## config.mk

```make
export PLATFORM = asap7
export DESIGN_NAME = adxl362_seq_flat
export DESIGN_NICKNAME = d
export VERILOG_FILES = /design/src/rtl/adxl362_seq_if.sv /design/src/rtl/adxl362_seq.sv /design/src/flat_wrapper.sv
export SDC_FILE = /design/constraint.sdc
export NUM_CORES = 1
export LEC_CHECK = 0
export BUFFER_PORTS_ARGS = -buffer_cell BUFx2_ASAP7_75t_R
export CAP_MARGIN = 20
export CORE_MARGIN = 1
export CORE_UTILIZATION = 30
export CORNER = WC
export CTS_CLUSTER_DIAMETER = 10
export DETAILED_ROUTE_END_ITERATION = 10
export GPL_TIMING_DRIVEN = 0
export PLACE_DENSITY = 0.53
export SLEW_MARGIN = 20
export SYNTH_ARGS = -nofsm -noshare
export SYNTH_HDL_FRONTEND = slang
export SYNTH_SLANG_ARGS = --single-unit
```

## constraint.sdc

```tcl
# times in ps, capacitances in fF
create_clock -name clk_50 -period 510 [get_ports clk_50]
set_input_delay 102 -clock clk_50 [delete_from_list [all_inputs] [get_ports clk_50]]
set_output_delay 102 -clock clk_50 [all_outputs]
set_load 5 [all_outputs]
```

## src/rtl/adxl362_seq_if.sv

```systemverilog
// SPI byte-engine link and host register-access port of the ADXL362 sequencer.
// master = sequencer side, slave = byte engine / host side.
interface adxl362_seq_if;
    logic       spi_start;
    logic [7:0] spi_tx_byte;
    logic       spi_done;
    logic [7:0] spi_rx_byte;
    logic       n_CS;
    logic       host_req;
    logic       host_we;
    logic [7:0] host_addr;
    logic [7:0] host_wdata;
    logic       host_ack;
    logic [7:0] host_rdata;

    modport master (
        output spi_start, spi_tx_byte, n_CS, host_ack, host_rdata,
        input  spi_done, spi_rx_byte, host_req, host_we, host_addr, host_wdata
    );

    modport slave (
        input  spi_start, spi_tx_byte, n_CS, host_ack, host_rdata,
        output spi_done, spi_rx_byte, host_req, host_we, host_addr, host_wdata
    );
endinterface

```

## src/rtl/adxl362_seq.sv

```systemverilog
// ADXL362 transaction sequencer: power-up config writes, periodic X/Y/Z burst reads
// and host single-register accesses multiplexed onto one SPI byte engine.
module adxl362_seq #(
    parameter int unsigned STARTUP_CYCLES = 250000,
    parameter int unsigned SOFTRST_WAIT   = 25000,
    parameter int unsigned SAMPLE_PERIOD  = 500000,
    parameter int unsigned CS_GAP         = 25,
    parameter logic [7:0]  FILTER_CFG     = 8'h13
) (
    input  logic          clk_50,
    input  logic          reset,
    adxl362_seq_if.master bus,
    output logic [11:0]   x_acc_reg,
    output logic [11:0]   y_acc_reg,
    output logic [11:0]   z_acc_reg,
    output logic          sample_valid,
    output logic          init_done,
    output logic          overrun
);

    localparam int unsigned WAIT_A   = (STARTUP_CYCLES > SOFTRST_WAIT) ? STARTUP_CYCLES : SOFTRST_WAIT;
    localparam int unsigned WAIT_MAX = (WAIT_A > CS_GAP) ? WAIT_A : CS_GAP;
    localparam int unsigned WW       = $clog2(WAIT_MAX + 1);
    localparam int unsigned TW       = $clog2(SAMPLE_PERIOD + 1);
    localparam logic [7:0]  CMD_WR   = 8'h0A;
    localparam logic [7:0]  CMD_RD   = 8'h0B;

    typedef enum logic [2:0] {
        ST_STARTUP, ST_INIT, ST_SRWAIT, ST_IDLE, ST_ISSUE, ST_WAIT, ST_CSGAP
    } state_e;

    typedef enum logic [1:0] { TK_INIT, TK_HOST, TK_BURST } kind_e;

    state_e        state_q;
    kind_e         kind_q;
    logic [WW-1:0] wait_q;
    logic [TW-1:0] timer_q;
    logic [1:0]    init_step_q;
    logic [3:0]    byte_q;
    logic [3:0]    last_q;
    logic [7:0]    cmd_q, addr_q, data_q;
    logic [7:0]    b2_q, yl_q, zl_q;
    logic [3:0]    xh_q, yh_q;
    logic          spi_start_q, ncs_q, host_ack_q;
    logic [7:0]    tx_q, host_rdata_q;
    logic [11:0]   x_q, y_q, z_q;
    logic          sample_valid_q, init_done_q, sample_due_q, overrun_q;
    logic          sample_fire_c, burst_go_c;

    function automatic logic [7:0] frame_byte(input logic [3:0] idx, input logic [7:0] cmd,
                                              input logic [7:0] addr, input logic [7:0] data);
        case (idx)
            4'd0:    return cmd;
            4'd1:    return addr;
            4'd2:    return data;
            default: return 8'h00;
        endcase
    endfunction

    assign sample_fire_c = init_done_q && (timer_q == TW'(SAMPLE_PERIOD - 1));
    assign burst_go_c    = (state_q == ST_IDLE) && sample_due_q;

    // Sample timer: one pending trigger at most, a second one while pending flags overrun
    always_ff @(posedge clk_50 or negedge reset) begin
        if (!reset) begin
            timer_q      <= '0;
            sample_due_q <= 1'b0;
            overrun_q    <= 1'b0;
        end else begin
            if (init_done_q) timer_q <= sample_fire_c ? '0 : timer_q + 1'b1;
            if (sample_fire_c) begin
                sample_due_q <= 1'b1;
                if (sample_due_q && !burst_go_c) overrun_q <= 1'b1;
            end else if (burst_go_c) begin
                sample_due_q <= 1'b0;
            end
        end
    end

    always_ff @(posedge clk_50 or negedge reset) begin
        if (!reset) begin
            state_q        <= ST_STARTUP;
            kind_q         <= TK_INIT;
            wait_q         <= WW'(STARTUP_CYCLES - 1);
            init_step_q    <= 2'd0;
            byte_q         <= 4'd0;
            last_q         <= 4'd0;
            cmd_q          <= 8'h00;
            addr_q         <= 8'h00;
            data_q         <= 8'h00;
            b2_q           <= 8'h00;
            yl_q           <= 8'h00;
            zl_q           <= 8'h00;
            xh_q           <= 4'h0;
            yh_q           <= 4'h0;
            spi_start_q    <= 1'b0;
            ncs_q          <= 1'b1;
            host_ack_q     <= 1'b0;
            tx_q           <= 8'h00;
            host_rdata_q   <= 8'h00;
            x_q            <= 12'h000;
            y_q            <= 12'h000;
            z_q            <= 12'h000;
            sample_valid_q <= 1'b0;
            init_done_q    <= 1'b0;
        end else begin
            spi_start_q    <= 1'b0;
            host_ack_q     <= 1'b0;
            sample_valid_q <= 1'b0;
            case (state_q)
                ST_STARTUP, ST_SRWAIT: begin
                    if (wait_q == '0) state_q <= ST_INIT;
                    else              wait_q  <= wait_q - 1'b1;
                end
                ST_INIT: begin
                    kind_q <= TK_INIT;
                    cmd_q  <= CMD_WR;
                    case (init_step_q)
                        2'd0:    begin addr_q <= 8'h1F; data_q <= 8'h52;       end
                        2'd1:    begin addr_q <= 8'h2C; data_q <= FILTER_CFG;  end
                        default: begin addr_q <= 8'h2D; data_q <= 8'h02;       end
                    endcase
                    last_q  <= 4'd2;
                    byte_q  <= 4'd0;
                    ncs_q   <= 1'b0;
                    state_q <= ST_ISSUE;
                end
                ST_IDLE: begin
                    // Pending sample beats the host; neither is looked at outside IDLE
                    if (sample_due_q) begin
                        kind_q  <= TK_BURST;
                        cmd_q   <= CMD_RD;
                        addr_q  <= 8'h0E;
                        data_q  <= 8'h00;
                        last_q  <= 4'd7;
                        byte_q  <= 4'd0;
                        ncs_q   <= 1'b0;
                        state_q <= ST_ISSUE;
                    end else if (bus.host_req && init_done_q) begin
                        kind_q  <= TK_HOST;
                        cmd_q   <= bus.host_we ? CMD_WR : CMD_RD;
                        addr_q  <= bus.host_addr;
                        data_q  <= bus.host_we ? bus.host_wdata : 8'h00;
                        last_q  <= 4'd2;
                        byte_q  <= 4'd0;
                        ncs_q   <= 1'b0;
                        state_q <= ST_ISSUE;
                    end
                end
                ST_ISSUE: begin
                    spi_start_q <= 1'b1;
                    tx_q        <= frame_byte(byte_q, cmd_q, addr_q, data_q);
                    state_q     <= ST_WAIT;
                end
                ST_WAIT: begin
                    if (bus.spi_done) begin
                        case (byte_q)
                            4'd2:    b2_q <= bus.spi_rx_byte;
                            4'd3:    xh_q <= bus.spi_rx_byte[3:0];
                            4'd4:    yl_q <= bus.spi_rx_byte;
                            4'd5:    yh_q <= bus.spi_rx_byte[3:0];
                            4'd6:    zl_q <= bus.spi_rx_byte;
                            default: ;
                        endcase
                        if (byte_q == last_q) begin
                            ncs_q   <= 1'b1;
                            wait_q  <= WW'(CS_GAP - 1);
                            state_q <= ST_CSGAP;
                            if (kind_q == TK_BURST) begin
                                x_q            <= {xh_q, b2_q};
                                y_q            <= {yh_q, yl_q};
                                z_q            <= {bus.spi_rx_byte[3:0], zl_q};
                                sample_valid_q <= 1'b1;
                            end
                            if (kind_q == TK_HOST && CS_GAP == 1) begin
                                host_ack_q <= 1'b1;
                                if (cmd_q == CMD_RD) host_rdata_q <= bus.spi_rx_byte;
                            end
                        end else begin
                            byte_q      <= byte_q + 4'd1;
                            spi_start_q <= 1'b1;
                            tx_q        <= frame_byte(byte_q + 4'd1, cmd_q, addr_q, data_q);
                        end
                    end
                end
                ST_CSGAP: begin
                    if (wait_q != '0) begin
                        wait_q <= wait_q - 1'b1;
                        // Ack lands on the final gap cycle
                        if (wait_q == WW'(1) && kind_q == TK_HOST) begin
                            host_ack_q <= 1'b1;
                            if (cmd_q == CMD_RD) host_rdata_q <= b2_q;
                        end
                    end else if (!init_done_q) begin
                        case (init_step_q)
                            2'd0: begin
                                init_step_q <= 2'd1;
                                wait_q      <= WW'(SOFTRST_WAIT - 1);
                                state_q     <= ST_SRWAIT;
                            end
                            2'd1: begin
                                init_step_q <= 2'd2;
                                state_q     <= ST_INIT;
                            end
                            default: begin
                                init_done_q <= 1'b1;
                                state_q     <= ST_IDLE;
                            end
                        endcase
                    end else begin
                        state_q <= ST_IDLE;
                    end
                end
                default: state_q <= ST_STARTUP;
            endcase
        end
    end

    assign bus.spi_start   = spi_start_q;
    assign bus.spi_tx_byte = tx_q;
    assign bus.n_CS        = ncs_q;
    assign bus.host_ack    = host_ack_q;
    assign bus.host_rdata  = host_rdata_q;
    assign x_acc_reg       = x_q;
    assign y_acc_reg       = y_q;
    assign z_acc_reg       = z_q;
    assign sample_valid    = sample_valid_q;
    assign init_done       = init_done_q;
    assign overrun         = overrun_q;

endmodule

```

## src/flat_wrapper.sv

```systemverilog
// flat-port wrapper written by rule: the top's interface ports become plain ports
module adxl362_seq_flat 
#(
    parameter int unsigned STARTUP_CYCLES = 250000,
    parameter int unsigned SOFTRST_WAIT   = 25000,
    parameter int unsigned SAMPLE_PERIOD  = 500000,
    parameter int unsigned CS_GAP         = 25,
    parameter logic [7:0]  FILTER_CFG     = 8'h13
)
  (clk_50, reset, x_acc_reg, y_acc_reg, z_acc_reg, sample_valid, init_done, overrun, bus_spi_start, bus_spi_tx_byte, bus_n_CS, bus_host_ack, bus_host_rdata, bus_spi_done, bus_spi_rx_byte, bus_host_req, bus_host_we, bus_host_addr, bus_host_wdata);
  adxl362_seq_if bus_i ();
  input  logic clk_50;
  input  logic reset;
  output logic [11:0] x_acc_reg;
  output logic [11:0] y_acc_reg;
  output logic [11:0] z_acc_reg;
  output logic sample_valid;
  output logic init_done;
  output logic overrun;
  output wire logic [$bits(bus_i.spi_start)-1:0] bus_spi_start;
  output wire logic [$bits(bus_i.spi_tx_byte)-1:0] bus_spi_tx_byte;
  output wire logic [$bits(bus_i.n_CS)-1:0] bus_n_CS;
  output wire logic [$bits(bus_i.host_ack)-1:0] bus_host_ack;
  output wire logic [$bits(bus_i.host_rdata)-1:0] bus_host_rdata;
  input wire logic [$bits(bus_i.spi_done)-1:0] bus_spi_done;
  input wire logic [$bits(bus_i.spi_rx_byte)-1:0] bus_spi_rx_byte;
  input wire logic [$bits(bus_i.host_req)-1:0] bus_host_req;
  input wire logic [$bits(bus_i.host_we)-1:0] bus_host_we;
  input wire logic [$bits(bus_i.host_addr)-1:0] bus_host_addr;
  input wire logic [$bits(bus_i.host_wdata)-1:0] bus_host_wdata;
  assign bus_spi_start = bus_i.spi_start;
  assign bus_spi_tx_byte = bus_i.spi_tx_byte;
  assign bus_n_CS = bus_i.n_CS;
  assign bus_host_ack = bus_i.host_ack;
  assign bus_host_rdata = bus_i.host_rdata;
  assign bus_i.spi_done = bus_spi_done;
  assign bus_i.spi_rx_byte = bus_spi_rx_byte;
  assign bus_i.host_req = bus_host_req;
  assign bus_i.host_we = bus_host_we;
  assign bus_i.host_addr = bus_host_addr;
  assign bus_i.host_wdata = bus_host_wdata;
  adxl362_seq #(.STARTUP_CYCLES(STARTUP_CYCLES), .SOFTRST_WAIT(SOFTRST_WAIT), .SAMPLE_PERIOD(SAMPLE_PERIOD), .CS_GAP(CS_GAP), .FILTER_CFG(FILTER_CFG)) u_core (.clk_50(clk_50), .reset(reset), .bus(bus_i), .x_acc_reg(x_acc_reg), .y_acc_reg(y_acc_reg), .z_acc_reg(z_acc_reg), .sample_valid(sample_valid), .init_done(init_done), .overrun(overrun));
endmodule
```

## asap7_excerpts/config.mk

```make
# Some lines of asap7/config.mk
# A value set with ?= is a default, which the design's own settings replace.
export DONT_USE_CELLS          = *x1p*_ASAP7* *xp*_ASAP7*
export DONT_USE_CELLS          += SDF* ICG*
export MIN_ROUTING_LAYER       ?= M2
export MIN_CLK_ROUTING_LAYER   ?= M4
export MAX_ROUTING_LAYER       ?= M7
```

## asap7_excerpts/tech.lef

```lef
# Some lines of asap7/lef/asap7_tech_1x_201209.lef
LAYER M2
  TYPE ROUTING ;
  DIRECTION HORIZONTAL ;
  WIDTH 0.018 ;
  PITCH 0.045 0.036 ;
END M2
LAYER M3
  TYPE ROUTING ;
  DIRECTION VERTICAL ;
  PITCH 0.036 ;
  WIDTH 0.018 ;
END M3
LAYER M4
  TYPE ROUTING ;
  DIRECTION HORIZONTAL ;
  PITCH 0.048 ;
  WIDTH 0.024 ;
END M4
LAYER M5
  TYPE ROUTING ;
  DIRECTION VERTICAL ;
  PITCH 0.048 ;
  WIDTH 0.024 ;
END M5
LAYER M6
  TYPE ROUTING ;
  DIRECTION HORIZONTAL ;
  PITCH 0.064 ;
  WIDTH 0.032 ;
END M6
LAYER M7
  TYPE ROUTING ;
  DIRECTION VERTICAL ;
  PITCH 0.064 ;
  WIDTH 0.032 ;
  TYPE ROUTING ;
  DIRECTION VERTICAL ;
END M7
# Some lines of asap7/lef/asap7sc7p5t_28_R_1x_220121a.lef
SITE asap7sc7p5t
  CLASS CORE ;
  SIZE 0.054 BY 0.270 ;
END asap7sc7p5t
```

## asap7_excerpts/setRC.tcl

```tcl
# Some lines of asap7/setRC.tcl
# kohm/um and fF/um, for estimates until the routed wires are extracted.
set_layer_rc -layer M2 -resistance 4.62311E-02 -capacitance 1.84542E-01
set_layer_rc -layer M3 -resistance 3.63251E-02 -capacitance 1.53955E-01
set_layer_rc -layer M4 -resistance 2.03083E-02 -capacitance 1.89434E-01
set_layer_rc -layer M5 -resistance 1.93005E-02 -capacitance 1.71593E-01
set_layer_rc -layer M6 -resistance 1.18619E-02 -capacitance 1.76146E-01
set_layer_rc -layer M7 -resistance 1.25311E-02 -capacitance 1.47030E-01
set_wire_rc -signal -resistance 3.23151E-02 -capacitance 1.73323E-01
set_wire_rc -clock -resistance 5.13971E-02 -capacitance 1.44549E-01
```

## asap7_excerpts/cells.lib

```liberty
/* Parts of the Liberty data used for synthesis and timing (excerpt, values as in the source). It
   holds, for a selection of cell families, the type with the most instances after synthesis of the
   first run. Some cells of the worst setup path after synthesis of the first run are included.
   Delay tables are given for some arcs of that path, cut to the rows and columns near its slews and
   loads. Where several tables fit an arc's edges, the slowest sets its delay; tables that set no
   delay on this path are left out. The other tables are samples, cut to their first index points.
   Units and nominal conditions, the same in each file, are given once. Everything else is left out.
   */
/* asap7/lib/NLDM/asap7sc7p5t_INVBUF_RVT_SS_nldm_220122.lib.gz */
library (asap7sc7p5t_INVBUF_RVT_SS_nldm_211120) {
  delay_model : table_lookup;
  capacitive_load_unit (1,ff);
  leakage_power_unit : "1pW";
  time_unit : "1ps";
  voltage_unit : "1V";
  input_threshold_pct_fall : 50;
  input_threshold_pct_rise : 50;
  nom_temperature : 100;
  nom_voltage : 0.63;
  output_threshold_pct_fall : 50;
  output_threshold_pct_rise : 50;
  slew_lower_threshold_pct_fall : 10;
  slew_lower_threshold_pct_rise : 10;
  slew_upper_threshold_pct_fall : 90;
  slew_upper_threshold_pct_rise : 90;
  operating_conditions (PVT_0P63V_100C) {
    process : 1;
    temperature : 100;
    voltage : 0.63;
  }
  lu_table_template (delay_template_7x7_x1) {
    variable_1 : input_net_transition;
    variable_2 : total_output_net_capacitance;
  }
  cell (BUFx3_ASAP7_75t_R) {
    area : 0.08748;
    pin (Y) {
      direction : output;
      function : "A";
      max_capacitance : 92.16;
      timing () {
        related_pin : "A";
        timing_sense : positive_unate;
        timing_type : combinational;
        cell_fall (delay_template_7x7_x1) {
          index_1 ("5, 10, 20, 40");
          index_2 ("2.88, 5.76, 11.52");
          values ( \
            "28.1881, 33.8516, 43.8214", \
            "29.8185, 35.4588, 45.4512", \
            "33.4763, 39.1304, 49.1311", \
            "40.4033, 46.0787, 56.0753" \
          );
        }
      }
    }
    pin (A) {
      direction : input;
      capacitance : 0.587707;
    }
  }
  cell (INVx1_ASAP7_75t_R) {
    area : 0.04374;
    leakage_power () {
      value : 707.158;
    }
    pin (Y) {
      direction : output;
      function : "!A";
      max_capacitance : 46.08;
    }
    pin (A) {
      direction : input;
      capacitance : 0.578766;
    }
  }
}
/* asap7/lib/NLDM/asap7sc7p5t_SEQ_RVT_SS_nldm_220123.lib */
library (asap7sc7p5t_SEQ_RVT_SS_nldm_220123) {
  power_lut_template (passive_power_template_7x1) {
    variable_1 : input_transition_time;
  }
  cell (DFFASRHQNx1_ASAP7_75t_R) {
    area : 0.37908;
    leakage_power () {
      value : 4004.39;
    }
    pin (QN) {
      direction : output;
      function : "IQN";
      max_capacitance : 46.08;
    }
    pin (CLK) {
      direction : input;
      capacitance : 0.433982;
      internal_power () {
        when : "(!D * !RESETN * !SETN * !QN)";
        rise_power (passive_power_template_7x1) {
          index_1 ("5, 10, 20");
          values ( \
            "0.212268, 0.210696, 0.208206" \
          );
        }
      }
    }
    pin (D) {
      direction : input;
      capacitance : 0.527811;
    }
    pin (RESETN) {
      direction : input;
      capacitance : 0.704025;
    }
    pin (SETN) {
      direction : input;
      capacitance : 1.02641;
    }
    ff (IQN,IQNN) {
      clear : "!SETN";
      clocked_on : "CLK";
      next_state : "!D";
      preset : "!RESETN";
    }
  }
}
/* asap7/lib/NLDM/asap7sc7p5t_SIMPLE_RVT_SS_nldm_211120.lib.gz */
library (asap7sc7p5t_SIMPLE_RVT_SS_nldm_211120) {
  lu_table_template (delay_template_7x7_x1) {
    variable_1 : input_net_transition;
    variable_2 : total_output_net_capacitance;
  }
  power_lut_template (power_template_7x7_x1) {
    variable_1 : input_transition_time;
    variable_2 : total_output_net_capacitance;
  }
  cell (AND2x2_ASAP7_75t_R) {
    area : 0.08748;
    pin (Y) {
      direction : output;
      function : "(A * B)";
      max_capacitance : 92.16;
      timing () {
        related_pin : "B";
        timing_sense : positive_unate;
        timing_type : combinational;
        cell_rise (delay_template_7x7_x1) {
          index_1 ("5, 10, 20, 40");
          index_2 ("1.44, 2.88");
          values ( \
            "27.9971, 33.6814", \
            "29.6422, 35.3243", \
            "32.8624, 38.5289", \
            "39.1545, 44.7979" \
          );
        }
      }
    }
    pin (A) {
      direction : input;
      capacitance : 0.447496;
    }
    pin (B) {
      direction : input;
      capacitance : 0.490388;
    }
  }
  cell (NAND2x1_ASAP7_75t_R) {
    area : 0.08748;
    leakage_power () {
      value : 1019.9;
    }
    pin (Y) {
      direction : output;
      function : "(!A) + (!B)";
      max_capacitance : 46.08;
      internal_power () {
        related_pin : "B";
        rise_power (power_template_7x7_x1) {
          index_1 ("5, 10, 20");
          index_2 ("0.72, 1.44, 2.88");
          values ( \
            "0.154834, 0.159677, 0.1632", \
            "0.148475, 0.154539, 0.158739", \
            "0.143537, 0.146808, 0.152931" \
          );
        }
      }
    }
    pin (A) {
      direction : input;
      capacitance : 0.924899;
    }
    pin (B) {
      direction : input;
      capacitance : 0.924444;
    }
  }
  cell (OR4x1_ASAP7_75t_R) {
    area : 0.10206;
    pin (Y) {
      direction : output;
      function : "(A) + (B) + (C) + (D)";
      max_capacitance : 46.08;
      timing () {
        related_pin : "A";
        timing_sense : positive_unate;
        timing_type : combinational;
        cell_fall (delay_template_7x7_x1) {
          index_1 ("10, 20, 40");
          index_2 ("2.88, 5.76");
          values ( \
            "67.0799, 83.7848", \
            "68.78, 85.5284", \
            "73.6193, 90.342" \
          );
        }
      }
    }
    pin (A) {
      direction : input;
      capacitance : 0.553988;
    }
    pin (B) {
      direction : input;
      capacitance : 0.50988;
    }
    pin (C) {
      direction : input;
      capacitance : 0.505853;
    }
    pin (D) {
      direction : input;
      capacitance : 0.524946;
    }
  }
  cell (XOR2x2_ASAP7_75t_R) {
    area : 0.16038;
    pin (Y) {
      direction : output;
      function : "(A * !B) + (!A * B)";
      max_capacitance : 92.16;
      timing () {
        related_pin : "B";
        timing_sense : negative_unate;
        timing_type : combinational;
        when : "A";
        cell_rise (delay_template_7x7_x1) {
          index_1 ("20, 40");
          index_2 ("1.44, 2.88");
          values ( \
            "53.2917, 59.2748", \
            "59.9333, 65.8999" \
          );
        }
      }
    }
    pin (A) {
      direction : input;
      capacitance : 0.847255;
    }
    pin (B) {
      direction : input;
      capacitance : 0.901156;
    }
  }
}
```

# Word-level counts from Yosys, hierarchy flattened

Index checks and enable logic that the tools add are counted.

Register bits after elaboration: 167
Input port bits: 29
Output and inout port bits: 58
Logic and storage cells: 164

Add/subtract/negate cells: 3
Equal/unequal tests: 30
Multiplexer cells: 66
Bitwise gates (word level): 2
Reduce and logical (&&, ||, !) cells: 36

Operator list:

| cell                    | number |
|---|---|
| $mux W18                | 6 |
| $mux W8                 | 9 |
| $pmux W8 S2             | 4 |
| $pmux W18 S3            | 1 |
| $pmux W8 S3             | 2 |
| $mux W4                 | 6 |
| $reduce_and A4 Y1       | 5 |
| $add A19 B1 Y19 const B | 1 |
| $eq A19 B19 Y1 const B  | 1 |
| $mux W19                | 1 |
| $eq A18 B1 Y1 const B   | 1 |
| $logic_not A18 Y1       | 1 |
| $mux W1                 | 18 |
| $mux W3                 | 6 |
| $pmux W3 S6             | 1 |
| $reduce_and A3 Y1       | 6 |
| $reduce_bool A18 Y1     | 1 |
| $sub A18 B1 Y18 const B | 1 |
| $pmux W7 S2             | 1 |
| $eq A4 B2 Y1 const B    | 3 |
| $eq A4 B3 Y1 const B    | 3 |
| $pmux W2 S2             | 3 |
| $pmux W4 S3             | 1 |
| $pmux W6 S2             | 1 |
| other kinds (29)        | 54 |

# Longest topological paths before layout

Gate-level depths: netlist of the first run.

Word-level depth: 6
Gate-level depth with buffers: 8
Depth with buffers taken out: 6

# Least setup slack after synthesis of the first run

Ideal clock, no wire load.

Path type: reg2reg
From: reg u_core.init_done_q, in the netlist u_core.init_done
To: reg u_core.timer_q[15]
Setup time: 33.8 ps
Arrival time: 436.0 ps
Required time: 476.2 ps
Path slack: 40.2 ps
Stages on the path, launching flop included: 8
Buffers on the path: 2
Clock period less this slack: 469.8 ps
Path through: DFFASRHQNx1 -> BUFx6f -> OR4x1 -> OR3x1 -> BUFx3 -> OR4x1 -> XOR2x2 -> AND2x2

Word-level cells in the longest chain between the ends: 2

Ends and longest elaborated chain:

| what                   | RTL line           | source |
|---|---|---|
| start, declared        | adxl362_seq.sv:47  | `logic sample_valid_q, init_done_q, sample_due_q, overrun_q;` |
| start signal, assigned | adxl362_seq.sv:105 | `init_done_q <= 1'b0;` |
| start signal, assigned | adxl362_seq.sv:206 | `init_done_q <= 1'b1;` |
| $logic_and A1 B1 Y1    | adxl362_seq.sv:60  | `assign sample_fire_c = init_done_q && (timer_q == TW'(SAMPLE_PERIOD - 1));` |
| $mux W19               | adxl362_seq.sv:70  | `if (init_done_q) timer_q <= sample_fire_c ? '0 : timer_q + 1'b1;` |
| end signal, assigned   | adxl362_seq.sv:70  |  |
| end, declared          | adxl362_seq.sv:37  | `logic [TW-1:0] timer_q;` |

Several ways; a longest one is shown, not always the timed one.
A chain may end at the register's enable or synchronous reset.

# Final worst setup path of the first run

From: reg u_core.state_q[0]
To: reg u_core.data_q[4]

Word-level cells in the longest chain between the ends: 3
Elaborated cells on any way between the ends: 6
Those cells by class: eq/ne (3); mux (1); reduce/logical (2)

Ends and longest elaborated chain:

| what                                                                       | RTL line           | source |
|---|---|---|
| start, declared                                                            | adxl362_seq.sv:34  | `state_e state_q;` |
| start signal, assigned                                                     | adxl362_seq.sv:82  | `state_q <= ST_STARTUP;` |
| start signal, assigned                                                     | adxl362_seq.sv:112 | `if (wait_q == '0) state_q <= ST_INIT;` |
| start signal, assigned                                                     | adxl362_seq.sv:126 | `state_q <= ST_ISSUE;` |
| $eq A3 B2 Y1 / $eq A3 B1 Y1 (equally long branches)                        | adxl362_seq.sv:110 | `case (state_q)` |
| $ne A3 B2 Y1 (no source line) / $reduce_bool A2 Y1 (equally long branches) | n/a                |  |
| $reduce_and A2 Y1 (no source line)                                         | n/a                |  |
| end signal, assigned                                                       | adxl362_seq.sv:143 | `data_q <= bus.host_we ? bus.host_wdata : 8'h00;` |
| end, declared                                                              | adxl362_seq.sv:41  | `logic [7:0] cmd_q, addr_q, data_q;` |

Several ways; a longest one is shown, not always the timed one.

# Cells and area after synthesis of the first run, for the excerpt's cell types

Instances and area:

| cell                          | number | total area (µm²) |
|---|---|---|
| DFFASRHQNx1                   | 157    | 59.516 |
| INVx1                         | 101    | 4.418 |
| NAND2x1                       | 81     | 7.086 |
| AND2x2                        | 32     | 2.799 |
| XOR2x2                        | 12     | 1.925 |
| OR4x1                         | 12     | 1.225 |
| BUFx3                         | 4      | 0.350 |
| types not in the excerpt (29) | 364    | 37.777 |
| all cells                     | 763    | 115.095 |

# Slew, load and delay along the worst setup path after synthesis of the first run

Ideal clock, no wire load.

Path type: reg2reg
Clock arrival at the launching flip-flop: 0.0 ps

Arc by arc:

| cell        | timing arc | transitions  | input transition (ps) | load capacitance (fF) | cell delay (ps) | arrival at the output (ps) |
|---|---|---|---|---|---|---|
| DFFASRHQNx1 | CLK to QN  | rise to fall | 0.0                   | 1.12                  | 83.7            | 83.7 |
| BUFx6f      | A to Y     | fall to fall | 40.5                  | 6.15                  | 39.6            | 123.3 |
| OR4x1       | A to Y     | fall to fall | 18.3                  | 3.81                  | 73.9            | 197.2 |
| OR3x1       | A to Y     | fall to fall | 53.3                  | 0.59                  | 50.9            | 248.0 |
| BUFx3       | A to Y     | fall to fall | 18.3                  | 5.25                  | 37.5            | 285.5 |
| OR4x1       | D to Y     | fall to fall | 24.8                  | 1.77                  | 69.1            | 354.6 |
| XOR2x2      | B to Y     | fall to rise | 34.0                  | 0.49                  | 54.0            | 408.6 |
| AND2x2      | B to Y     | rise to rise | 14.2                  | 0.53                  | 27.4            | 436.0 |

Arrival time: 436.0 ps
Required time: 476.2 ps
Path slack: 40.2 ps

==> results of run 1 <==
## power groups by stage
stage	Combinational, mW	Clock, mW	Sequential [mW]
2_1_floorplan	0.329	0	0.371
3_3_place_gp	0.391	0	0.380
3_5_place_dp	0.395	0	0.378
4_1_cts	0.397	0.267	0.373
5_1_grt	0.422	0.276	0.376
6_report	0.400	0.261	0.372
## cells by family after synthesis
logic type | count (synthesis) | synth area share (%)
simple gates | 242 | 19.3
xor+xnor | 13 | 1.81
flops | 157 | 51.7
compound gates | 205 | 20.2
buf+inv | 145 | 6.98
other cells | 1 | 0.0380
## Yosys cell counts (13+ instances only)
library cell	number	area share, %
DFFASRHQNx1_ASAP7_75t_R	157	52
INVx1_ASAP7_75t_R	101	3.8
NAND2x1_ASAP7_75t_R	81	6.2
OA21x2_ASAP7_75t_R	79	7.0
AO21x1_ASAP7_75t_R	45	3.4
BUFx2_ASAP7_75t_R	34	2.2
AND2x2_ASAP7_75t_R	32	2.4
AND3x1_ASAP7_75t_R	27	2.1
NOR2x1_ASAP7_75t_R	27	2.1
OR3x1_ASAP7_75t_R	22	1.7
AND4x1_ASAP7_75t_R	20	1.8
OAI21x1_ASAP7_75t_R	14	1.4
AO221x1_ASAP7_75t_R	13	1.6
## timing repair
item,4_1_cts,5_1_grt
setup buffers,1,2
resized for setup,2,3
setup endpoints to repair,27,12
hold buffers,4,0
endpoints found under the hold margin,25,0
pin swaps,1,0
## worst reg2reg max path: stages, from the launching register on
cell and delay, ps:
DFFASRHQNx1_ASAP7_75t_R 85, BUFx2_ASAP7_75t_R 54, INVx1_ASAP7_75t_R 45, BUFx3_ASAP7_75t_R 53, AND3x2_ASAP7_75t_R 66, AND3x1_ASAP7_75t_R 70
AO221x1_ASAP7_75t_R 56, OA21x2_ASAP7_75t_R 34
## path summary, 6_finish.rpt
check	end	from
worst max-delay path	u_core.data_q[4]	u_core.state_q[0]
worst min-delay path	u_core.b2_q[6]	bus_spi_rx_byte[6]
worst max register to register	u_core.data_q[4]	u_core.state_q[0]
worst min register to register	u_core.overrun	u_core.overrun
max in group asynchronous	u_core.wait_q[0]	reset
min in group asynchronous	u_core.b2_q[0]	reset
## area by class of cell
type | count | area share (%)
plain buffers | 43 | 2.57
clock buffers | 19 | 2.67
clock inverters | 13 | 1.61
inverters | 102 | 3.19
multi-input cells | 460 | 33.9
flip-flops and latches | 157 | 42.4
well taps | 144 | 2.99
tie cells | 157 | 4.89
repair buffers | 96 | 5.84
## layer usage
layer / global-route usage [%] / vias to the layer above
M7: 0 / -
M6: 0 / 0
M5: 2.03 / 0
M4: 1.69 / 75
M3: 13.0 / 316
M2: 15.5 / 4547
M1: - / 2959
==> impl_table.tex, run 1 <==
\begin{tabular}{lr}
\hline
Metric & Value \\
\hline
\multicolumn{2}{l}{\textbf{Detailed routing}} \\
\quad Total wire length after detailed routing & 2.46 mm \\
\quad Highest signal layer in the routed design & M5 \\
\quad Count of nets left with antenna violations after detail routing & 0 \\
\quad M2 Routed Length & 1.02 mm \\
\quad Routed via count & about 7,900 \\
\quad First-pass iteration count of the detailed router & 4 \\
\quad DRC violations left & 0 \\
\quad M3 routed wirelength & 1.22 mm \\
\quad WL/cell & 2.06 um \\
\quad Initial DRC Count & 221 \\
\quad Average via count per standard cell & between 6 and 7 \\
\quad M4 WL post-DR & 151 um \\
\multicolumn{2}{l}{\textbf{Worst setup path}} \\
\quad CP Capture Type & flop \\
\quad Cells traversed along the worst timing path & BUFx2 > INVx1 > BUFx3 > AND3x2 > AND3x1 > AO221x1 > OA21x2 \\
\quad Worst setup path class & flop to flop \\
\quad Flop-to-flop setup slack & approximately 15 ps \\
\quad Count of cell instances traversed by the critical path & 7 \\
\quad WP buf/inv & 3 \\
\quad Slowest stage cell, crit path & DFFASRHQNx1\_ASAP7\_75t\_R \\
\quad Arrival time of the worst setup path & $\sim$590 ps \\
\quad Max stage delay on crit path & 85 ps \\
\quad Startpoint Class & flop \\
\quad CP required & 604 ps \\
\quad Crit-path max FO & 10 \\
\quad Critical path's top delay family & buffers and inverters \\
\quad Reg2Reg Depth & 7 \\
\multicolumn{2}{l}{\textbf{CTS}} \\
\quad Clock tree root driver cell & BUFx4\_ASAP7\_75t\_R \\
\quad Clock insertion delay at the later pin of the skew report & 130 ps \\
\quad Number of clock sinks & 157 \\
\quad CTS H-tree lvls & 4 \\
\quad Clock transition at the registers of the reported paths & 28 ps \\
\quad Clock buffer depth & 2 \\
\quad Clock tree from TritonCTS & built \\
\quad Cts bufs inserted & 17 \\
\multicolumn{2}{l}{\textbf{Pwr}} \\
\quad Power share of the clock group & 25.3\% \\
\quad Leakage power & about 1400 nW \\
\quad Share of total power consumed by net switching & 37.8\% \\
\quad Power per cell area & 7350 mW/mm2 \\
\quad Post-layout power & 1.03 mW \\
\quad Switching power total & 390 uW \\
\quad Int Pwr & 641 uW \\
\quad Part of the power in registers & between 30\% and 40\% \\
\quad Combinational Power Share & 38.7\% \\
\quad IR drop worst, VDD & 2060 uV \\
\multicolumn{2}{l}{\textbf{STA}} \\
\quad Time the worst path needs with I/O delays and setup & 495 ps \\
\quad Final setup violation count & 0 \\
\quad Final hold violation count & 0 \\
\quad Fin Setup TNS & 0 ps \\
\quad Relative slew margins & around half \\
\quad Actual transition at the worst max-transition pin & about 150 ps \\
\quad Count of pins over their slew limit & 0 \\
\quad WHS & 9.90 ps \\
\quad Upper clock frequency limit & 2.02 GHz \\
\quad Clk\_skew & 9.75 ps \\
\quad Slack of the critical path & 14.6 ps \\
\quad Ratio of final minimum period to clock period & 97.1\% \\
\multicolumn{2}{l}{\textbf{Placement}} \\
\quad Buffers added on ports & 86 \\
\quad Final HPWL from detailed placement & roughly 1.8 mm \\
\quad Total placed instance area & 134 um2 \\
\quad Cell count after placement & 1,152 \\
\quad Pre-CTS WS & -12.0 ps \\
\quad RD Place Congestion & 0.553 \\
\multicolumn{2}{l}{\textbf{Synth}} \\
\quad Main flop type after synthesis & DFFASRHQNx1\_ASAP7\_75t\_R \\
\quad Yosys warning count & 1 \\
\quad Combined area of all synthesized cells & 115 um2 \\
\quad Synth Area per Inst & 0.151 um2 \\
\quad Gate count of the mapped netlist & 763 \\
\quad Flop and latch count out of synthesis & 157 \\
\quad Sequential share of the synthesized area & between 50 and 60\% \\
\quad Count of unique library cells instantiated by Yosys & 36 \\
\quad Ys async rst share & 100\% \\
\multicolumn{2}{l}{\textbf{Floorplanning}} \\
\quad Starting density of the core & 30.3\% \\
\quad Standard-cell rows & 72 \\
\quad Die Span X & 21.6 um \\
\quad Number of top-level pins & 87 \\
\quad Area of the placeable core & between 300 and 400 um2 \\
\quad Total die area & 466 um2 \\
\quad Die extent in y & 21.6 um \\
\multicolumn{2}{l}{\textbf{Finish}} \\
\quad Sequential cell area & between 50 and 60 um2 \\
\quad Flip-flop count of the largest register, all copies and words added & 19 \\
\quad Largest reg by FF count & u\_core.timer\_q \\
\quad Area occupied by multi-input gates & 47.5 um2 \\
\quad Final Core Density & 36.9\% \\
\quad Number of nets in the finished design & 1,063 \\
\quad Growth of design area from synthesis to finish & 22.0\% \\
\quad Commonest cells after routing, fill and taps aside & 157 x DFFASRHQNx1\_ASAP7\_75t\_R, 157 x TIEHIx1\_ASAP7\_75t\_R, 123 x BUFx2\_ASAP7\_75t\_R \\
\quad Ant. Diodes & 0 \\
\quad Largest registers & u\_core.timer\_q: 19 flops, u\_core.wait\_q: 18 flops \\
\quad Finished Cell Area & 140 um2 \\
\quad Layout filler cell count & 1,840 \\
\quad Count of non-filler cells in the finished layout & 1,191 \\
\quad Share of cells above drive strength 1 & about 31\% \\
\multicolumn{2}{l}{\textbf{GRT}} \\
\quad Wire length of the first global-routing pass & 3.80 mm \\
\quad Pin count of the biggest net entering global routing & 55 \\
\quad Gr usage total & approximately 6.6\% \\
\quad Vias in the first global route & 7,032 \\
\quad Overflow left after global routing & 0 \\
\multicolumn{2}{l}{\textbf{Worst hold path}} \\
\quad Worst min path class & input pin to flop \\
\quad Hold Crit Depth & 2 \\
\multicolumn{2}{l}{\textbf{Job}} \\
\quad Number of max-cap violations & 0 \\
\multicolumn{2}{l}{\textbf{Status}} \\
\quad Status & completed \\
\hline
\end{tabular}
Power figures use the tool's default switching activity.
==> run 2: changes to the inputs <==
--- a/config.mk
+++ b/config.mk
@@ -10,10 +10,11 @@
 export CORE_MARGIN = 1
 export CORE_UTILIZATION = 30
 export CORNER = WC
-export CTS_CLUSTER_DIAMETER = 10
+export CTS_CLUSTER_DIAMETER = 25
 export DETAILED_ROUTE_END_ITERATION = 10
-export GPL_TIMING_DRIVEN = 0
+export GPL_TIMING_DRIVEN = 1
 export PLACE_DENSITY = 0.53
+export REMOVE_ABC_BUFFERS = 1
 export SLEW_MARGIN = 20
 export SYNTH_ARGS = -nofsm -noshare
 export SYNTH_HDL_FRONTEND = slang
==> run 2 against run 1 <==
  * Core utilization is 0.28 points lower
  * Sequential power down 1%
  * First-iteration DRC count shrank 26%
  * Clock power is essentially flat
  * Clock skew down 0.83 ps
  * Count of clock-buffer cells in the layout unchanged
  * Critical path depth fell by 1
==> impl_table.tex, run 2 (synthesis results as in run 1) <==
\begin{tabular}{lr}
\hline
Metric & Value \\
\hline
\multicolumn{2}{l}{\textbf{Status}} \\
\quad Status & completed \\
\multicolumn{2}{l}{\textbf{Finish}} \\
\quad Largest reg by FF count & u\_core.timer\_q \\
\quad Growth of design area from synthesis to finish & 21.0\% \\
\quad Flip-flop count of the largest register, all copies and words added & 19 \\
\quad Share of cells above drive strength 1 & a little under a third \\
\quad Commonest cells after routing, fill and taps aside & 157 x DFFASRHQNx1\_ASAP7\_75t\_R, 157 x TIEHIx1\_ASAP7\_75t\_R, 130 x BUFx2\_ASAP7\_75t\_R \\
\quad Number of nets in the finished design & 1,067 \\
\quad Final Core Density & a little over a third \\
\quad Largest registers & u\_core.timer\_q: 19 flops, u\_core.wait\_q: 18 flops \\
\quad Count of non-filler cells in the finished layout & roughly 1,200 \\
\quad Ant. Diodes & 0 \\
\multicolumn{2}{l}{\textbf{Placement}} \\
\quad Buffers added on ports & 86 \\
\quad Final HPWL from detailed placement & 1.77 mm \\
\quad Cell count after placement & 1,158 \\
\quad RD Place Congestion & 0.566 \\
\multicolumn{2}{l}{\textbf{Worst setup path}} \\
\quad CP required & 606 ps \\
\quad Reg2Reg Depth & 6 \\
\quad Worst setup path class & flop to flop \\
\quad WP buf/inv & 2 \\
\quad Startpoint Class & flop \\
\quad Max stage delay on crit path & around 120 ps \\
\quad Crit-path max FO & 11 \\
\quad CP Capture Type & flop \\
\quad Slowest stage cell, crit path & DFFASRHQNx1\_ASAP7\_75t\_R \\
\quad Cells traversed along the worst timing path & OR3x1 > AO211x2 > OR4x1 > INVx3 > BUFx2 > OA21x2 \\
\quad Flop-to-flop setup slack & 25 ps \\
\quad Arrival time of the worst setup path & around 580 ps \\
\quad RR Startpoint & u\_core.last\_q[0] \\
\quad Destination of the worst register-to-register timing path & u\_core.y\_acc\_reg[9] \\
\quad Critical path's top delay family & simple AND/OR/NAND/NOR gates \\
\multicolumn{2}{l}{\textbf{STA}} \\
\quad RSZ-0062 raised after global routing & false \\
\quad Final setup violation count & 0 \\
\quad Time the worst path needs with I/O delays and setup & approximately 490 ps \\
\quad Ratio of final minimum period to clock period & 95.1\% \\
\quad Clk\_skew & 8.92 ps \\
\quad Upper clock frequency limit & 2.06 GHz \\
\quad Actual transition at the worst max-transition pin & 225 ps \\
\quad Relative slew margins & 29.6\% \\
\quad Final hold violation count & 0 \\
\quad Count of pins over their slew limit & 0 \\
\multicolumn{2}{l}{\textbf{Floorplanning}} \\
\quad Starting density of the core & 30.3\% \\
\quad Standard-cell rows & 72 \\
\quad Die extent in y & roughly 22 um \\
\quad Die Span X & between 20 and 25 um \\
\quad Area of the placeable core & 380 um2 \\
\quad Number of top-level pins & 87 \\
\quad Total die area & 466 um2 \\
\multicolumn{2}{l}{\textbf{CTS}} \\
\quad \# Post-CTS Setup Buffers & 0 \\
\quad CTS H-tree lvls & 4 \\
\quad Clock buffer depth & 2 \\
\quad Clock tree from TritonCTS & built \\
\quad Clock transition at the registers of the reported paths & 26 ps \\
\quad Clock insertion delay at the later pin of the skew report & 129 ps \\
\quad Hold buffer count at cts & 3 \\
\quad Cts bufs inserted & 17 \\
\quad Number of clock sinks & 157 \\
\quad Number of gates given a new drive strength after cts & 0 \\
\quad Clock tree root driver cell & BUFx4\_ASAP7\_75t\_R \\
\multicolumn{2}{l}{\textbf{GRT}} \\
\quad Pin count of the biggest net entering global routing & 85 \\
\quad Vias in the first global route & 7,145 \\
\quad Gr usage total & 6.46\% \\
\quad Wire length of the first global-routing pass & $\sim$3.8 mm \\
\quad Overflow left after global routing & 0 \\
\multicolumn{2}{l}{\textbf{Detailed routing}} \\
\quad Average via count per standard cell & 6.67 \\
\quad DRC violations left & 0 \\
\quad Count of nets left with antenna violations after detail routing & 0 \\
\quad Routed via count & 7,966 \\
\quad Total wire length after detailed routing & 2.41 mm \\
\quad WL/cell & 2.01 um \\
\quad Initial DRC Count & around 160 \\
\quad First-pass iteration count of the detailed router & 3 \\
\multicolumn{2}{l}{\textbf{Worst hold path}} \\
\quad Hold Crit Depth & 2 \\
\quad Hold Crit Endpoint & u\_core.b2\_q[7] \\
\quad Critical hold path startpoint & bus\_spi\_rx\_byte[7] \\
\quad Worst min path class & input pin to flop \\
\multicolumn{2}{l}{\textbf{Pwr}} \\
\quad Leakage power & 1360 nW \\
\quad Power per cell area & between 7000 and 8000 mW/mm2 \\
\quad IR drop worst, VDD & 2300 uV \\
\multicolumn{2}{l}{\textbf{Job}} \\
\quad Number of max-cap violations & 0 \\
\hline
\end{tabular}
run 2: cell count changes in the layout (fill, tap and decap cells not counted), moves of 2 or more:
cell / previous run / this run
BUFx2_ASAP7_75t_R: 123 / 130
BUFx24_ASAP7_75t_R: 3 / 0
BUFx5_ASAP7_75t_R: 0 / 2
BUFx8_ASAP7_75t_R: 2 / 0
INVx3_ASAP7_75t_R: 0 / 3
INVx4_ASAP7_75t_R: 5 / 1
INVx6_ASAP7_75t_R: 1 / 3
run 2: through the flow:
stage          setup slack (ps)  power (mW)  hold slack, ps  area (um2)  TNS [ps]
2_1_floorplan              -149       0.684            59.2         118     -5642
3_3_place_gp               21.3       0.784            83.2         133         0
3_5_place_dp               17.8       0.785            84.3         133         0
4_1_cts                    14.4        1.05            2.32         139         0
5_1_grt                    3.34        1.08           0.677         139         0
6_report                   24.9        1.04            11.5         139         0
run 2: worst max path at each step:
stage,from,cells past startpoint,end,slack [ps]
2_1_floorplan,u_core.state_q[1],6,u_core.z_acc_reg[10],-149
3_3_place_gp,bus_spi_done,7,u_core.y_acc_reg[10],21
3_5_place_dp,bus_spi_done,7,u_core.y_acc_reg[10],18
4_1_cts,u_core.init_done,3,init_done,14
5_1_grt,u_core.init_done,3,init_done,3
6_report,u_core.last_q[0],6,u_core.y_acc_reg[9],25
run 2: area by class of cell:
| class | instances | area, um2 |
|---|---|---|
| sequential | 157 | 59.5 |
| fill | 1884 | 241 |
| multi-input combinational | 460 | 47.5 |
| clock buffer | 19 | 3.65 |
| timing repair buffer | 143 | 11.0 |
| tap | 144 | 4.20 |
| inverter | 102 | 4.49 |
| tie | 157 | 6.87 |
| clock inverter | 13 | 2.11 |
run 2: layer usage:
| layer | global-route usage, % | routed length [um] |
|---|---|---|
| M2 | 15.3 | 968 |
| M3 | 12.7 | 1180 |
| M4 | 1.71 | 182 |
| M5 | 1.98 | 73 |
| M6 | 0 | 0 |
| M7 | 0 | 0 |
run 2: worst register-to-register path: stages (launching register included):
cell                     delay [ps]
DFFASRHQNx1_ASAP7_75t_R         122
OR3x1_ASAP7_75t_R                63
AO211x2_ASAP7_75t_R              47
OR4x1_ASAP7_75t_R                73
INVx3_ASAP7_75t_R                42
BUFx2_ASAP7_75t_R                64
OA21x2_ASAP7_75t_R               43
run 2: where the power goes:
group	internal (mW)	total, mW	switching [mW]
clock	0.131	0.258	0.127
combinational	0.187	0.413	0.224
sequential	0.324	0.367	0.0432
total	0.642	1.04	0.394
==> run 3: changes to the inputs <==
--- a/config.mk
+++ b/config.mk
@@ -13,6 +13,7 @@
 export CTS_CLUSTER_DIAMETER = 25
 export DETAILED_ROUTE_END_ITERATION = 10
 export GPL_TIMING_DRIVEN = 1
+export HOLD_SLACK_MARGIN = 15.0
 export PLACE_DENSITY = 0.53
 export REMOVE_ABC_BUFFERS = 1
 export SLEW_MARGIN = 20
==> run 3 against run 2 <==
  * Clock power is essentially flat
  * Largest power group unchanged
  * Setup slack worse by 0.25 ps
  * First-iteration DRC count is 8.6% higher
==> impl_table.tex, run 3 (synthesis results as in run 1) <==
\begin{tabular}{lr}
\hline
Metric & Value \\
\hline
\multicolumn{2}{l}{\textbf{Worst setup path}} \\
\quad RR Startpoint & u\_core.last\_q[0] \\
\quad CP Capture Type & primary output \\
\quad Destination of the worst register-to-register timing path & u\_core.y\_acc\_reg[9] \\
\quad CP required & approximately 400 ps \\
\quad Flop-to-flop setup slack & 25 ps \\
\quad Startpoint Class & flop \\
\quad Reg2Reg Depth & 6 \\
\quad Worst setup path class & flop to primary output \\
\quad Arrival time of the worst setup path & 383 ps \\
\quad Crit-path max FO & 6 \\
\multicolumn{2}{l}{\textbf{Finish}} \\
\quad Area occupied by multi-input gates & 47.5 um2 \\
\quad Final Core Density & 36.8\% \\
\quad Share of cells above drive strength 1 & 31.8\% \\
\quad Layout filler cell count & roughly 1,900 \\
\quad Sequential cell area & 59.5 um2 \\
\quad Number of nets in the finished design & 1,076 \\
\quad Ant. Diodes & 0 \\
\quad Growth of design area from synthesis to finish & 21.6\% \\
\quad Largest reg by FF count & u\_core.timer\_q \\
\quad Commonest cells after routing, fill and taps aside & 157 x DFFASRHQNx1\_ASAP7\_75t\_R, 157 x TIEHIx1\_ASAP7\_75t\_R, 139 x BUFx2\_ASAP7\_75t\_R \\
\quad Largest registers & u\_core.timer\_q: 19 flops, u\_core.wait\_q: 18 flops \\
\quad Flip-flop count of the largest register, all copies and words added & 19 \\
\multicolumn{2}{l}{\textbf{Floorplanning}} \\
\quad Die Span X & approximately 22 um \\
\quad Number of top-level pins & 87 \\
\quad Standard-cell rows & roughly 70 \\
\quad Area of the placeable core & 380 um2 \\
\quad Die extent in y & around 22 um \\
\quad Total die area & 466 um2 \\
\quad Starting density of the core & 30.3\% \\
\multicolumn{2}{l}{\textbf{Detailed routing}} \\
\quad First-pass iteration count of the detailed router & 5 \\
\quad Average via count per standard cell & 6.62 \\
\quad Routed via count & $\sim$8,000 \\
\quad Count of nets left with antenna violations after detail routing & 0 \\
\quad M2 Routed Length & 961 um \\
\quad Initial DRC Count & approximately 180 \\
\quad DRC violations left & 0 \\
\quad WL/cell & 2.00 um \\
\quad Total wire length after detailed routing & roughly 2.4 mm \\
\quad M3 routed wirelength & 1.19 mm \\
\quad M4 WL post-DR & approximately 190 um \\
\multicolumn{2}{l}{\textbf{Pwr}} \\
\quad IR drop worst, VDD & 2310 uV \\
\quad Post-layout power & 1.04 mW \\
\quad Power per cell area & between 7000 and 8000 mW/mm2 \\
\quad Leakage power & 1360 nW \\
\multicolumn{2}{l}{\textbf{Status}} \\
\quad Status & completed \\
\multicolumn{2}{l}{\textbf{Job}} \\
\quad Number of max-cap violations & 0 \\
\multicolumn{2}{l}{\textbf{Worst hold path}} \\
\quad Hold Crit Depth & 3 \\
\quad Critical hold path startpoint & bus\_host\_wdata[7] \\
\quad Hold Crit Endpoint & u\_core.data\_q[7] \\
\quad Worst min path class & input pin to flop \\
\multicolumn{2}{l}{\textbf{Placement}} \\
\quad Buffers added on ports & 86 \\
\quad RD Place Congestion & 0.566 \\
\quad Final HPWL from detailed placement & 1.77 mm \\
\multicolumn{2}{l}{\textbf{CTS}} \\
\quad CTS H-tree lvls & 4 \\
\quad Clock tree root driver cell & BUFx4\_ASAP7\_75t\_R \\
\quad Clock insertion delay at the later pin of the skew report & 129 ps \\
\quad Cts bufs inserted & 17 \\
\quad Clock tree from TritonCTS & built \\
\quad Number of clock sinks & 157 \\
\quad Clock transition at the registers of the reported paths & 25 ps \\
\quad Clock buffer depth & 2 \\
\multicolumn{2}{l}{\textbf{STA}} \\
\quad Relative slew margins & 29.0\% \\
\quad RSZ-0062 raised after global routing & false \\
\quad Actual transition at the worst max-transition pin & 227 ps \\
\quad Final setup violation count & 0 \\
\quad Time the worst path needs with I/O delays and setup & between 400 and 500 ps \\
\quad Ratio of final minimum period to clock period & 95.2\% \\
\quad Count of pins over their slew limit & 0 \\
\quad Fin Setup TNS & 0 ps \\
\quad Final hold violation count & 0 \\
\quad Upper clock frequency limit & 2.06 GHz \\
\quad Clk\_skew & 8.91 ps \\
\quad WHS & 25.2 ps \\
\multicolumn{2}{l}{\textbf{GRT}} \\
\quad Vias in the first global route & roughly 7,000 \\
\quad Pin count of the biggest net entering global routing & 85 \\
\quad Gr usage total & 6.47\% \\
\quad Overflow left after global routing & 0 \\
\quad Wire length of the first global-routing pass & 3.79 mm \\
\hline
\end{tabular}
## run 3: metal layers
metal / GRT usage (%) / up-vias / share of wire, %
M2: 15.3 / 4517 / 40
M6: 0 / 0 / 0
M5: 1.90 / 0 / 2.8
M4: 1.72 / 77 / 7.7
M1: - / 2985 / -
M3: 12.8 / 386 / 49
M7: 0 / - / 0
## run 3: stage by stage
stage | std cells | setup WS (ps) | instance area (um2)
finish | 1204 | 24.6 | 140
global route | 1204 | 3.34 | 140
CTS | 1202 | 14.4 | 140
detailed placement | 1158 | 17.8 | 133
global placement | 1158 | 21.3 | 133
floorplan | 876 | -149 | 118
## run 3: how the worst max path moves through the flow
stage,cells after the start,start,endpoint
2_1_floorplan,6,u_core.state_q[1],u_core.z_acc_reg[10]
3_5_place_dp,7,bus_spi_done,u_core.y_acc_reg[10]
6_report,3,u_core.init_done,init_done
3_3_place_gp,7,bus_spi_done,u_core.y_acc_reg[10]
5_1_grt,3,u_core.init_done,init_done
4_1_cts,3,u_core.init_done,init_done
## run 3: timing repair
| item | 4_1_cts | 5_1_grt |
|---|---|---|
| hold endpoints to repair | 88 | 5 |
| gates resized for setup | 0 | 0 |
| setup buffers | 0 | 0 |
| hold buffers | 12 | 2 |
## run 3: area by class of cell
class,count,area share [%]
Sequential cell,157,42.5
Multi-Input combinational cell,460,33.9
Timing Repair Buffer,152,8.31
Tie cell,157,4.91
Inverter,102,3.21
Tap cell,144,3.00
Clock buffer,19,2.60
Clock inverter,13,1.51
## run 3: report_power, final
part	total (mW)	internal (mW)	leakage, nW	switching [mW]
Sequential	0.367	0.324	371	0.0432
Clock	0.258	0.131	101	0.127
Combinational	0.414	0.188	893	0.225
## run 3: worst max-delay path: stages, from the launching register on
cell	delay, ps
DFFASRHQNx1_ASAP7_75t_R	122
BUFx2_ASAP7_75t_R	56
INVx1_ASAP7_75t_R	28
BUFx2_ASAP7_75t_R	50
